## src/rtl/note_source_arbiter.sv

```systemverilog
// Arbitrates three note sources onto one press/release bus with fixed priority
// (src2 > src0 > src1), preemption, legato and stuck-note timeout.
// Optional NOTE_ARB_DROP_CNT_EN adds the drop_cnt and timeout_flag outputs.
module note_source_arbiter #(
    parameter int CODE_W         = 8,
    parameter int TIMEOUT_CYCLES = 200000000,
    parameter int TO_W           = 28
) (
    input  logic                  CLK100MHZ,
    input  logic                  CPU_RESETN,
    input  logic [2:0]            src_en,
    input  logic [3*CODE_W-1:0]   src_code,
    input  logic [2:0]            src_press,
    input  logic [2:0]            src_release,
    output logic [CODE_W-1:0]     key_code,
    output logic                  key_valid,
    output logic                  key_released,
    output logic [1:0]            owner,
    output logic                  note_active
`ifdef NOTE_ARB_DROP_CNT_EN
    ,
    output logic [7:0]            drop_cnt,
    output logic                  timeout_flag
`endif
);

    localparam logic [1:0] ST_IDLE    = 2'd0;
    localparam logic [1:0] ST_HOLD    = 2'd1;
    localparam logic [1:0] ST_SWAP    = 2'd2;
    localparam logic [1:0] OWNER_NONE = 2'b11;

    function automatic logic [1:0] pick(input logic [2:0] req);
        if (req[2])      return 2'd2;
        else if (req[0]) return 2'd0;
        else             return 2'd1;
    endfunction

    function automatic logic [2:0] onehot(input logic [1:0] sel);
        case (sel)
            2'd0:    return 3'b001;
            2'd1:    return 3'b010;
            2'd2:    return 3'b100;
            default: return 3'b000;
        endcase
    endfunction

    // Sources that may preempt the given owner.
    function automatic logic [2:0] higher_than(input logic [1:0] src);
        case (src)
            2'd0:    return 3'b100;
            2'd1:    return 3'b101;
            default: return 3'b000;
        endcase
    endfunction

    function automatic logic [CODE_W-1:0] code_of(input logic [3*CODE_W-1:0] codes,
                                                  input logic [1:0]          src);
        case (src)
            2'd0:    return codes[0 +: CODE_W];
            2'd1:    return codes[CODE_W +: CODE_W];
            default: return codes[2*CODE_W +: CODE_W];
        endcase
    endfunction

    logic [1:0]        state_q, state_d;
    logic [CODE_W-1:0] key_code_q, key_code_d;
    logic              key_valid_q, key_valid_d;
    logic              key_released_q, key_released_d;
    logic [1:0]        owner_q, owner_d;
    logic              note_active_q, note_active_d;
    logic [TO_W-1:0]   timer_q, timer_d;
    logic [CODE_W-1:0] pend_code_q, pend_code_d;
    logic [1:0]        pend_owner_q, pend_owner_d;

    logic [2:0]        en_press;
    logic [2:0]        en_rel;
    logic [2:0]        own_mask;
    logic [2:0]        hi_press;
    logic              own_en;
    logic              own_press;
    logic [CODE_W-1:0] own_code;
    logic              own_rel_match;
    logic              timeout_hit;
    logic              do_release;

    assign en_press      = src_press & src_en;
    assign en_rel        = src_release & src_en;
    assign own_mask      = onehot(owner_q);
    assign hi_press      = en_press & higher_than(owner_q);
    assign own_en        = |(own_mask & src_en);
    assign own_press     = |(own_mask & en_press);
    assign own_code      = code_of(src_code, owner_q);
    assign own_rel_match = (|(own_mask & en_rel)) && (own_code == key_code_q);
    assign timeout_hit   = (timer_q == TO_W'(TIMEOUT_CYCLES - 1));

    // NOTE: every variable gets a default at the top of the block so no path
    // leaves it unassigned, which would otherwise infer a latch.
    always_comb begin
        state_d        = state_q;
        key_code_d     = key_code_q;
        key_valid_d    = 1'b0;
        key_released_d = 1'b0;
        owner_d        = owner_q;
        note_active_d  = note_active_q;
        timer_d        = timer_q;
        pend_code_d    = pend_code_q;
        pend_owner_d   = pend_owner_q;
        do_release     = 1'b0;

        case (state_q)
            ST_IDLE: begin
                if (|en_press) begin
                    key_code_d    = code_of(src_code, pick(en_press));
                    owner_d       = pick(en_press);
                    key_valid_d   = 1'b1;
                    note_active_d = 1'b1;
                    timer_d       = '0;
                    state_d       = ST_HOLD;
                end
            end
            ST_HOLD: begin
                if (|hi_press) begin
                    key_released_d = 1'b1;
                    note_active_d  = 1'b0;
                    pend_code_d    = code_of(src_code, pick(hi_press));
                    pend_owner_d   = pick(hi_press);
                    state_d        = ST_SWAP;
                end else if (!own_en) begin
                    do_release = 1'b1;
                end else if (own_press && (own_code != key_code_q)) begin
                    key_released_d = 1'b1;
                    note_active_d  = 1'b0;
                    pend_code_d    = own_code;
                    pend_owner_d   = owner_q;
                    state_d        = ST_SWAP;
                end else if (own_press) begin
                    timer_d = '0;
                end else if (own_rel_match || timeout_hit) begin
                    do_release = 1'b1;
                end else begin
                    timer_d = timer_q + TO_W'(1);
                end
            end
            ST_SWAP: begin
                key_code_d    = pend_code_q;
                owner_d       = pend_owner_q;
                key_valid_d   = 1'b1;
                note_active_d = 1'b1;
                timer_d       = '0;
                state_d       = ST_HOLD;
            end
            default: state_d = ST_IDLE;
        endcase

        // Forced and normal releases leave key_code untouched.
        if (do_release) begin
            key_released_d = 1'b1;
            note_active_d  = 1'b0;
            owner_d        = OWNER_NONE;
            timer_d        = '0;
            state_d        = ST_IDLE;
        end
    end

    // NOTE: sequential state uses non-blocking assignments so every flop
    // samples the pre-edge value of its inputs regardless of statement order.
    always_ff @(posedge CLK100MHZ or negedge CPU_RESETN) begin
        if (!CPU_RESETN) begin
            state_q        <= ST_IDLE;
            key_code_q     <= '0;
            key_valid_q    <= 1'b0;
            key_released_q <= 1'b0;
            owner_q        <= OWNER_NONE;
            note_active_q  <= 1'b0;
            timer_q        <= '0;
            pend_code_q    <= '0;
            pend_owner_q   <= OWNER_NONE;
        end else begin
            state_q        <= state_d;
            key_code_q     <= key_code_d;
            key_valid_q    <= key_valid_d;
            key_released_q <= key_released_d;
            owner_q        <= owner_d;
            note_active_q  <= note_active_d;
            timer_q        <= timer_d;
            pend_code_q    <= pend_code_d;
            pend_owner_q   <= pend_owner_d;
        end
    end

    assign key_code     = key_code_q;
    assign key_valid    = key_valid_q;
    assign key_released = key_released_q;
    assign owner        = owner_q;
    assign note_active  = note_active_q;

`ifdef NOTE_ARB_DROP_CNT_EN
    logic [2:0] accepted;
    logic       dropped;
    logic       timeout_fire;
    logic [7:0] drop_cnt_q, drop_cnt_d;
    logic       timeout_flag_q, timeout_flag_d;

    // The single press acted on this cycle; every other enabled press is a drop.
    always_comb begin
        accepted = 3'b000;
        case (state_q)
            ST_IDLE: accepted = (|en_press) ? onehot(pick(en_press)) : 3'b000;
            ST_HOLD: accepted = (|hi_press) ? onehot(pick(hi_press)) : (own_mask & en_press);
            default: accepted = 3'b000;
        endcase
    end

    assign dropped      = |(en_press & ~accepted);
    assign timeout_fire = (state_q == ST_HOLD) && !(|hi_press) && own_en && !own_press
                          && !own_rel_match && timeout_hit;

    always_comb begin
        drop_cnt_d     = drop_cnt_q;
        timeout_flag_d = timeout_flag_q | timeout_fire;
        if (dropped && (drop_cnt_q != 8'hFF)) drop_cnt_d = drop_cnt_q + 8'd1;
    end

    always_ff @(posedge CLK100MHZ or negedge CPU_RESETN) begin
        if (!CPU_RESETN) begin
            drop_cnt_q     <= 8'd0;
            timeout_flag_q <= 1'b0;
        end else begin
            drop_cnt_q     <= drop_cnt_d;
            timeout_flag_q <= timeout_flag_d;
        end
    end

    assign drop_cnt     = drop_cnt_q;
    assign timeout_flag = timeout_flag_q;
`endif

endmodule
```

## config.mk

```make
export PLATFORM = asap7
export DESIGN_NAME = note_source_arbiter
export DESIGN_NICKNAME = d
export VERILOG_FILES = /design/src/rtl/note_source_arbiter.sv
export SDC_FILE = /design/constraint.sdc
export NUM_CORES = 1
export LEC_CHECK = 0
export BUFFER_PORTS_ARGS = -buffer_cell BUFx2_ASAP7_75t_R
export CAP_MARGIN = 20
export CORE_MARGIN = 2.5
export CORE_UTILIZATION = 50
export CORNER = TC
export CTS_BUF_LIST = BUFx8_ASAP7_75t_R
export DETAILED_ROUTE_END_ITERATION = 16
export PLACE_DENSITY = 0.71
export SKIP_CTS_REPAIR_TIMING = 1
export SLEW_MARGIN = 10
export SYNTH_ARGS = -nofsm -noshare
export SYNTH_HDL_FRONTEND = slang
export SYNTH_SLANG_ARGS = --single-unit
```

## constraint.sdc

```tcl
# times in ps, capacitances in fF
create_clock -name CLK100MHZ -period 470 [get_ports CLK100MHZ]
set_input_delay 47 -clock CLK100MHZ [delete_from_list [all_inputs] [get_ports CLK100MHZ]]
set_output_delay 47 -clock CLK100MHZ [all_outputs]
set_load 5 [all_outputs]
```

==> run_results.csv, run 1 <==
group,metric,value,unit
timing,finalCritPeriodShare,0.952,
timing,relSlewSlack,0.516,
routing,routed_wl,1290,microns
timing,setup_viol,0,
run,max_cap_viol_count,0,
timing,max_freq,2.24,GHz
global_route,gr-usage-all-layers,0.0632,
timing,finClkSkew,3.64,ps
clocking,cts_root_buf,"BUFx8",
routing,avgViaCountPerCell,7.28,
die,die_area,239,sq um
routing,drt-pass1-iter-count,4,
clocking,cts_max_path_buffers,2,
routing,vias,4451,
clocking,cts.sinks,53,
worst_setup_path,crit_path_start_kind,"flop",
routing,wire_per_inst,2.10,microns
worst_setup_path,cp_slowest_stage_delay,74,ps
die,core_area,107,sq um
die,placementRows,38,
clocking,cts_buffers,5,
placed_design,io_buffers,47,
routing,ant_nets,0,
global_route,grt_max_degree,46,
timing,rsz0062_at_grt,"false",
timing,final-max-slew-violation-count,0,
placed_design,hpwl,967,microns
timing,worst_pin_slew,155,ps
worst_setup_path,worst-setup-path-type,"flop to flop",
worst_setup_path,reg2reg_from,"timer_q[0]",
routing,drt_iter0_drc,130,
placed_design,place_area,62.1,sq um
synth,yosysWarningCount,1,
run_status,status,"finished clean",
layout,final_common_cell,"INVx1",
timing,timing.final.crit_period,447,ps
synth,synth-seq-area-share,0.366,
global_route,overflow,0,
clocking,cts_tree,"built",
power,p_leak,44.0,nW
clocking,htreeDepth,2,
worst_setup_path,slowest_stage,"DFFASRHQNx1",
clocking,clk_pin_slew_worst_paths,19,ps
die,die_w,15.5,microns
power,p_per_area,10300,nW/um^2
power,ir_drop,0.00461,V
synth,postSynthAreaPerCell,0.124,sq um
worst_setup_path,rrSetupSlack,23,ps
layout,layout-drive-gt1-share,0.249,
die,initial_core_util,0.513,
worst_setup_path,crit_path_frequent_cell,"OR4x1",
timing,hold_ws,19.0,ps
synth,netlist_instances,443,
worst_setup_path,crit_required,514,ps
synth,synth_cell_types,27,
worst_setup_path,cp_data_arrival_time,491,ps
worst_setup_path,crit_fanout,7,
worst_hold_path,hp-class,"input port to asynchronous set/reset pin",
placed_design,place_congestion,0.591,
layout,nets,570,
timing,hold_viol_final,0,
global_route,grt_first_pass_wirelength,2030,microns
die,ios,48,
worst_setup_path,endpoint_kind,"flop",
layout,final_area,63.2,sq um
worst_setup_path,r2r_cells,8,
layout,diodes,0,
timing,fin_tns_setup,0,ps
worst_setup_path,worstPathCellList,"OR4x1, OR5x1, OR4x1, OR4x1, OR4x1, OR3x1, AO21x1, AO32x1",
layout,area_growth,15.2,%
worst_setup_path,timing.rr.end,"timer_q[27]",
layout,final_cell_mix,"INVx1, AO21x1, DFFASRHQNx1, TIEHIx1, BUFx2",
clocking,clock_latency,50,ps
synth,synth-seq-cells,53,
synth,syn_area,54.9,sq um
die,dieHeight,15.5,microns
routing,drcViolationCount,0,
global_route,grt_pass1_vias,4074,
[synthesized netlist by cell type]
library cell  instances  area, sq um
INVx1                63         2.76
AO21x1               57         4.99
DFFASRHQNx1          53         20.1
NAND2x1              45         3.94
OA211x2              27         3.15
BUFx2                23         1.68
AND3x1               21         1.84
OR3x1                20         1.75
OA21x2               19         1.94
AND4x1               15         1.53
OR2x2                14         1.22
NOR2x1               13         1.14
AOI21x1              12         1.40
OAI21x1              11         1.28
AO32x1               10         1.17
AO221x1               8         1.17
AND2x2                5        0.437
OR4x1                 5        0.510
AND5x1                4        0.467
AO22x1                4        0.525
AOI22x1               4        0.583
XNOR2x2               4        0.642
OR5x1                 2        0.233
BUFx3                 1       0.0875
NOR3x1                1        0.160
OAI22x1               1        0.146
TIEHIx1               1       0.0437
[flip-flops by register name (all words and copies together), names as in the netlist]
register,flops
pend_code_q,8
key_code,8
note_active,1
pend_owner_q,2
timer_q,28
owner,2
key_released,1
key_valid,1
state_q,2
[final cells by class]
class	instances	area [sq um]
repair buffers	57	4.48
fillers	607	43.7
flip-flops and latches	53	20.1
multi-input cells	302	30.2
clock inverters	1	0.0875
inverters	63	2.76
clock buffers	6	1.05
well taps	76	2.22
tie cells	53	2.32
[worst max-delay path, delay by kind of cell (launching register included)]
kind | cells | cell delay [ps]
AO/OA/AOI/OAI | 2 | 53
AND/OR/NAND/NOR | 6 | 313
flip-flops | 1 | 74
[kinds of logic (layout without fill, tap and decap cells)]
| group | count (synthesis) | after routing | synth area share |
|---|---|---|---|
| compound gates | 153 | 153 | 0.298 |
| simple gates | 145 | 145 | 0.241 |
| buf+inv | 87 | 127 | 0.0824 |
| flops | 53 | 53 | 0.366 |
| xor+xnor | 4 | 4 | 0.0117 |
| other cells | 1 | 53 | 0.000797 |
[metrics by stage]
| step | setup WS, ps | cells | utilization | total power (W) |
|---|---|---|---|---|
| floorplan | 34.1 | 495 | - | 0.000502 |
| global placement | 35.1 | 604 | 0.580 | 0.000560 |
| detailed placement | 27.8 | 604 | 0.580 | 0.000564 |
| CTS | 24.5 | 611 | 0.591 | 0.000650 |
| global route | 10.6 | 611 | 0.591 | 0.000673 |
| finish | 22.8 | 611 | 0.591 | 0.000649 |
[power by group]
part | internal [W] | switching, W | leakage (nW)
Combinational | 0.000164 | 0.000222 | 34.0
Sequential | 0.000148 | 0.0000275 | 8.47
Clock | 0.0000446 | 0.0000426 | 1.53
[per-layer routing]
layer	vias up	track usage	share of wire	routed length, microns
M5	0	0.0229	0.051	66
M6	0	0	0	0
M4	52	0.0227	0.12	149
M3	290	0.123	0.47	606
M1	1695	-	-	-
M2	2414	0.139	0.36	463
M7	-	0	0	0
[worst max path at each step]
stage | to | slack [ps] | startpoint
2_1_floorplan | timer_q[20] | 34 | owner[1]
3_3_place_gp | timer_q[27] | 35 | timer_q[0]
3_5_place_dp | timer_q[27] | 28 | timer_q[0]
4_1_cts | timer_q[27] | 24 | timer_q[0]
5_1_grt | timer_q[27] | 11 | timer_q[0]
6_report | timer_q[27] | 23 | timer_q[0]
Power figures use the tool's default switching activity.
==> run 2: changes to the inputs <==
--- a/config.mk
+++ b/config.mk
@@ -7,6 +7,7 @@
 export LEC_CHECK = 0
 export BUFFER_PORTS_ARGS = -buffer_cell BUFx2_ASAP7_75t_R
 export CAP_MARGIN = 20
+export CORE_ASPECT_RATIO = 2
 export CORE_MARGIN = 2.5
 export CORE_UTILIZATION = 50
 export CORNER = TC
==> run_results.csv, run 2 (same netlist as run 1, synthesis figures left out) <==
group,metric,value,unit
layout,layout-drive-gt1-share,0.250,
layout,regMostFlops,"timer_q",
worst_setup_path,cp_slowest_stage_delay,74,ps
layout,final_cell_mix,"INVx1, AO21x1, DFFASRHQNx1, TIEHIx1, BUFx2",
run_status,status,"finished clean",
power,p_leak,44.1,nW
layout,largest_reg_flops,28,
clocking,clk_pin_slew_worst_paths,20,ps
routing,drt_iter0_drc,178,
layout,final_common_cell,"INVx1",
clocking,cts_max_path_buffers,2,
worst_setup_path,slowest_stage,"DFFASRHQNx1",
timing,finalCritPeriodShare,0.951,
layout,fillCellCount,634,
die,die_area,246,sq um
worst_setup_path,endpoint_kind,"flop",
placed_design,place_congestion,0.587,
clocking,clock_latency,51,ps
worst_setup_path,cp_data_arrival_time,492,ps
placed_design,place_area,63.0,sq um
timing,relSlewSlack,0.559,
timing,setup_viol,0,
worst_setup_path,crit_path_start_kind,"flop",
worst_setup_path,r2r_cells,8,
placed_design,io_buffers,47,
run,max_cap_viol_count,0,
worst_setup_path,crit_end,"timer_q[27]",
timing,rsz0062_at_grt,"false",
routing,avgViaCountPerCell,6.96,
layout,final_area,64.2,sq um
placed_design,hpwl,1060,microns
die,die_w,12.4,microns
timing,hold_viol_final,0,
timing,worst_pin_slew,141,ps
die,core_area,107,sq um
routing,routed_wl,1330,microns
timing,final-max-slew-violation-count,0,
layout,diodes,0,
die,initial_core_util,0.512,
routing,drcViolationCount,0,
worst_setup_path,crit_path_frequent_cell,"OR4x1",
die,dieHeight,19.8,microns
routing,vias,4482,
power,p_per_area,10300,nW/um^2
timing,fin_tns_setup,0,ps
layout,nets,570,
power,ir_drop,0.00268,V
global_route,grt_pass1_vias,4183,
worst_setup_path,cp.depth,8,
worst_setup_path,rrSetupSlack,23,ps
timing,max_freq,2.24,GHz
die,placementRows,54,
clocking,cts_tree,"built",
die,ios,48,
timing,hold_ws,9.09,ps
worst_setup_path,worstSetupStartpoint,"timer_q[0]",
global_route,gr-usage-all-layers,0.0658,
worst_setup_path,cpLargestDelayFamily,"simple AND/OR/NAND/NOR gates",
routing,wire_per_inst,2.06,microns
clocking,cts_buffers,5,
routing,ant_nets,0,
power,finalPower,0.000658,W
layout,area_growth,17.0,%
global_route,grt_max_degree,46,
worst_setup_path,crit_required,515,ps
routing,drt-pass1-iter-count,4,
clocking,cts_root_buf,"BUFx8",
worst_setup_path,worstPathCellList,"OR4x1, OR5x1, OR4x1, OR4x1, OR4x1, OR3x1, AO21x1, AO32x1",
worst_setup_path,timing.rr.end,"timer_q[27]",
global_route,overflow,0,
worst_hold_path,hp-class,"input port to asynchronous set/reset pin",
clocking,htreeDepth,2,
worst_setup_path,crit_fanout,7,
clocking,cts.sinks,53,
global_route,grt_first_pass_wirelength,2080,microns
worst_setup_path,worst-setup-path-type,"flop to flop",
worst_setup_path,worstPathBufferInverterCount,0,
timing,finClkSkew,3.85,ps
worst_setup_path,reg2reg_from,"timer_q[0]",
timing,timing.final.crit_period,447,ps
run 2: cell type report:
type                       instances  area (sq um)  area share
clock inverter                     2         0.160     0.00250
tap                              108          3.15      0.0490
tie                               53          2.32      0.0361
sequential                        53          20.1       0.313
multi-input combinational        302          30.2       0.470
inverter                          63          2.76      0.0429
timing repair buffer              57          4.48      0.0697
clock buffer                       6          1.05      0.0163
run 2: report_power, final:
part           leakage [nW]  internal [W]  switching, W
logic                  34.0      0.000164      0.000225
clock network          1.61     0.0000455     0.0000466
registers              8.47      0.000148     0.0000288
total                  44.1      0.000358      0.000300
run 2: how the worst min path moves through the flow:
stage	startpoint	to	slack [ps]	cells after the start
global route	CPU_RESETN	note_active	9	1
floorplan	CPU_RESETN	owner[0]	20	0
finish	CPU_RESETN	note_active	9	1
detailed placement	note_active	note_active	57	1
CTS	CPU_RESETN	key_valid	9	1
global placement	note_active	note_active	57	1
run 2: layer usage:
metal	wire length, microns	share of wire	track usage
M7	0	0	0
M6	0	0	0
M5	38	0.029	0.0166
M4	129	0.097	0.0286
M3	788	0.59	0.165
M2	369	0.28	0.103
run 2: through the flow:
stage / utilization / std cells / worst slack [ps]
after floorplan: - / 495 / 34.1
after global placement: 0.588 / 636 / 33.8
after global routing: 0.600 / 644 / 14.6
after CTS: 0.600 / 644 / 25.9
final: 0.600 / 644 / 22.9
after detailed placement: 0.588 / 636 / 29.5
==> run 3: changes to the inputs <==
--- a/config.mk
+++ b/config.mk
@@ -6,7 +6,7 @@
 export NUM_CORES = 1
 export LEC_CHECK = 0
 export BUFFER_PORTS_ARGS = -buffer_cell BUFx2_ASAP7_75t_R
-export CAP_MARGIN = 20
+export CAP_MARGIN = 30
 export CORE_ASPECT_RATIO = 2
 export CORE_MARGIN = 2.5
 export CORE_UTILIZATION = 50
==> constraint.sdc (replaced) <==
# times in ps, capacitances in fF
create_clock -name CLK100MHZ -period 470 [get_ports CLK100MHZ]
set_input_delay 141 -clock CLK100MHZ [delete_from_list [all_inputs] [get_ports CLK100MHZ]]
set_output_delay 141 -clock CLK100MHZ [all_outputs]
set_load 5 [all_outputs]
==> run_results.csv, run 3 (same netlist as run 1, synthesis figures left out) <==
group,metric,value,unit
run_status,status,"finished clean",
worst_hold_path,hp-class,"flop to flop",
power,p_sw,0.000302,W
timing,finalCritPeriodShare,0.927,
worst_setup_path,cp_slowest_stage_delay,74,ps
layout,nets,583,
placed_design,io_buffers,47,
routing,wire_per_inst,2.04,microns
placed_design,hpwl,1070,microns
layout,stdcell_count,657,
clocking,cts.sinks,53,
global_route,gr-usage-all-layers,0.0652,
routing,wl_m4,131,microns
routing,drt-pass1-iter-count,4,
power,p_leak,45.6,nW
clocking,cts_buffers,5,
routing,routed_wl,1340,microns
global_route,grt_pass1_vias,4244,
power,p_seq_frac,0.268,
run,max_cap_viol_count,0,
die,die_area,246,sq um
clocking,clk_pin_slew_worst_paths,22,ps
layout,area_growth,18.9,%
power,combPwrFrac,0.604,
worst_setup_path,crit_path_frequent_cell,"OR4x1",
power,intPower,0.000360,W
worst_setup_path,crit_required,503,ps
timing,fin_tns_setup,0,ps
die,placementRows,54,
layout,regMostFlops,"timer_q",
die,core_area,107,sq um
timing,final-max-slew-violation-count,0,
placed_design,place_congestion,0.565,
routing,m2_length,377,microns
die,dieHeight,19.8,microns
layout,layout-drive-gt1-share,0.268,
power,netSwitchingFraction,0.457,
layout,final_common_cell,"INVx1",
layout,diodes,0,
power,ir_drop,0.00306,V
routing,vias,4545,
worst_setup_path,crit_path_start_kind,"flop",
timing,rsz0062_at_grt,"false",
routing,drcViolationCount,0,
placed_design,dp_cells,649,
placed_design,place_ws,1.33,ps
global_route,grt_max_degree,37,
timing,hold_viol_final,0,
worst_setup_path,worstPathCellList,"OR4x1, OR5x1, OR4x1, OR4x1, BUFx3, OR3x1, INVx1, AND5x1, AO21x1",
worst_setup_path,endpoint_kind,"flop",
clocking,cts_tree,"built",
layout,final_cell_mix,"INVx1, AO21x1, DFFASRHQNx1, TIEHIx1, BUFx2",
routing,ant_nets,0,
clocking,htreeDepth,2,
timing,relSlewSlack,0.468,
power,p_per_area,10200,nW/um^2
timing,worst_pin_slew,170,ps
timing,setup_viol,0,
routing,top_layer,"M5",
worst_setup_path,cpLargestDelayFamily,"simple AND/OR/NAND/NOR gates",
routing,drt_iter0_drc,155,
layout,largest_reg_flops,28,
die,ios,48,
routing,avgViaCountPerCell,6.92,
layout,final_core_utilization,0.609,
die,die_w,12.4,microns
timing,max_freq,2.30,GHz
clocking,cts_max_path_buffers,2,
global_route,grt_first_pass_wirelength,2070,microns
global_route,overflow,0,
worst_setup_path,worst-setup-path-type,"flop to flop",
worst_setup_path,worstPathBufferInverterCount,2,
worst_setup_path,crit_fanout,7,
timing,layout_setup_ws,34.3,ps
routing,wl_m3,800,microns
clocking,clock_latency,52,ps
power,power.clock.fraction,0.128,
worst_setup_path,cp_data_arrival_time,469,ps
worst_setup_path,slowest_stage,"DFFASRHQNx1",
clocking,cts_root_buf,"BUFx8",
timing,finClkSkew,5.12,ps
die,initial_core_util,0.512,
timing,timing.final.crit_period,436,ps
## run 3: layout make-up
type	instances	area, sq um
fill	622	41.9
clock buffer	5	0.875
timing repair buffer	70	5.61
sequential	53	20.1
multi-input combinational	302	30.2
inverter	63	2.76
tap	108	3.15
tie	53	2.32
clock inverter	3	0.204
## run 3: power groups by stage
stage | clock [W] | sequential (W) | combinational, W
global placement | 0 | 0.000180 | 0.000394
floorplan | 0 | 0.000176 | 0.000326
global route | 0.0000887 | 0.000180 | 0.000416
detailed placement | 0 | 0.000180 | 0.000399
CTS | 0.0000848 | 0.000178 | 0.000399
finish | 0.0000846 | 0.000178 | 0.000400
## run 3: final timing paths
path / startpoint / endpoint / slack [ps] / cells after the start
worst max-delay path: timer_q[0] / timer_q[24] / 34 / 9
worst min-delay path: note_active / note_active / 57 / 1
worst max register to register: timer_q[0] / timer_q[24] / 34 / 9
worst min register to register: note_active / note_active / 57 / 1
max in group asynchronous: CPU_RESETN / pend_code_q[5] / 251 / 2
min in group asynchronous: CPU_RESETN / timer_q[2] / 115 / 1
## run 3: per-stage QoR
step           area [sq um]  hold slack, ps  total power [W]
2_1_floorplan          57.1            55.1         0.000502
3_3_place_gp           64.1            56.6         0.000574
5_1_grt                65.2            60.2         0.000684
4_1_cts                65.2            58.2         0.000662
3_5_place_dp           64.1            58.7         0.000579
6_report               65.2            57.5         0.000662
## run 3: layer usage
layer | up-vias | GRT usage
M3 | 236 | 0.165
M4 | 28 | 0.0280
M5 | 0 | 0.0129
M2 | 2559 | 0.103
M1 | 1722 | -
M6 | 0 | 0
M7 | - | 0
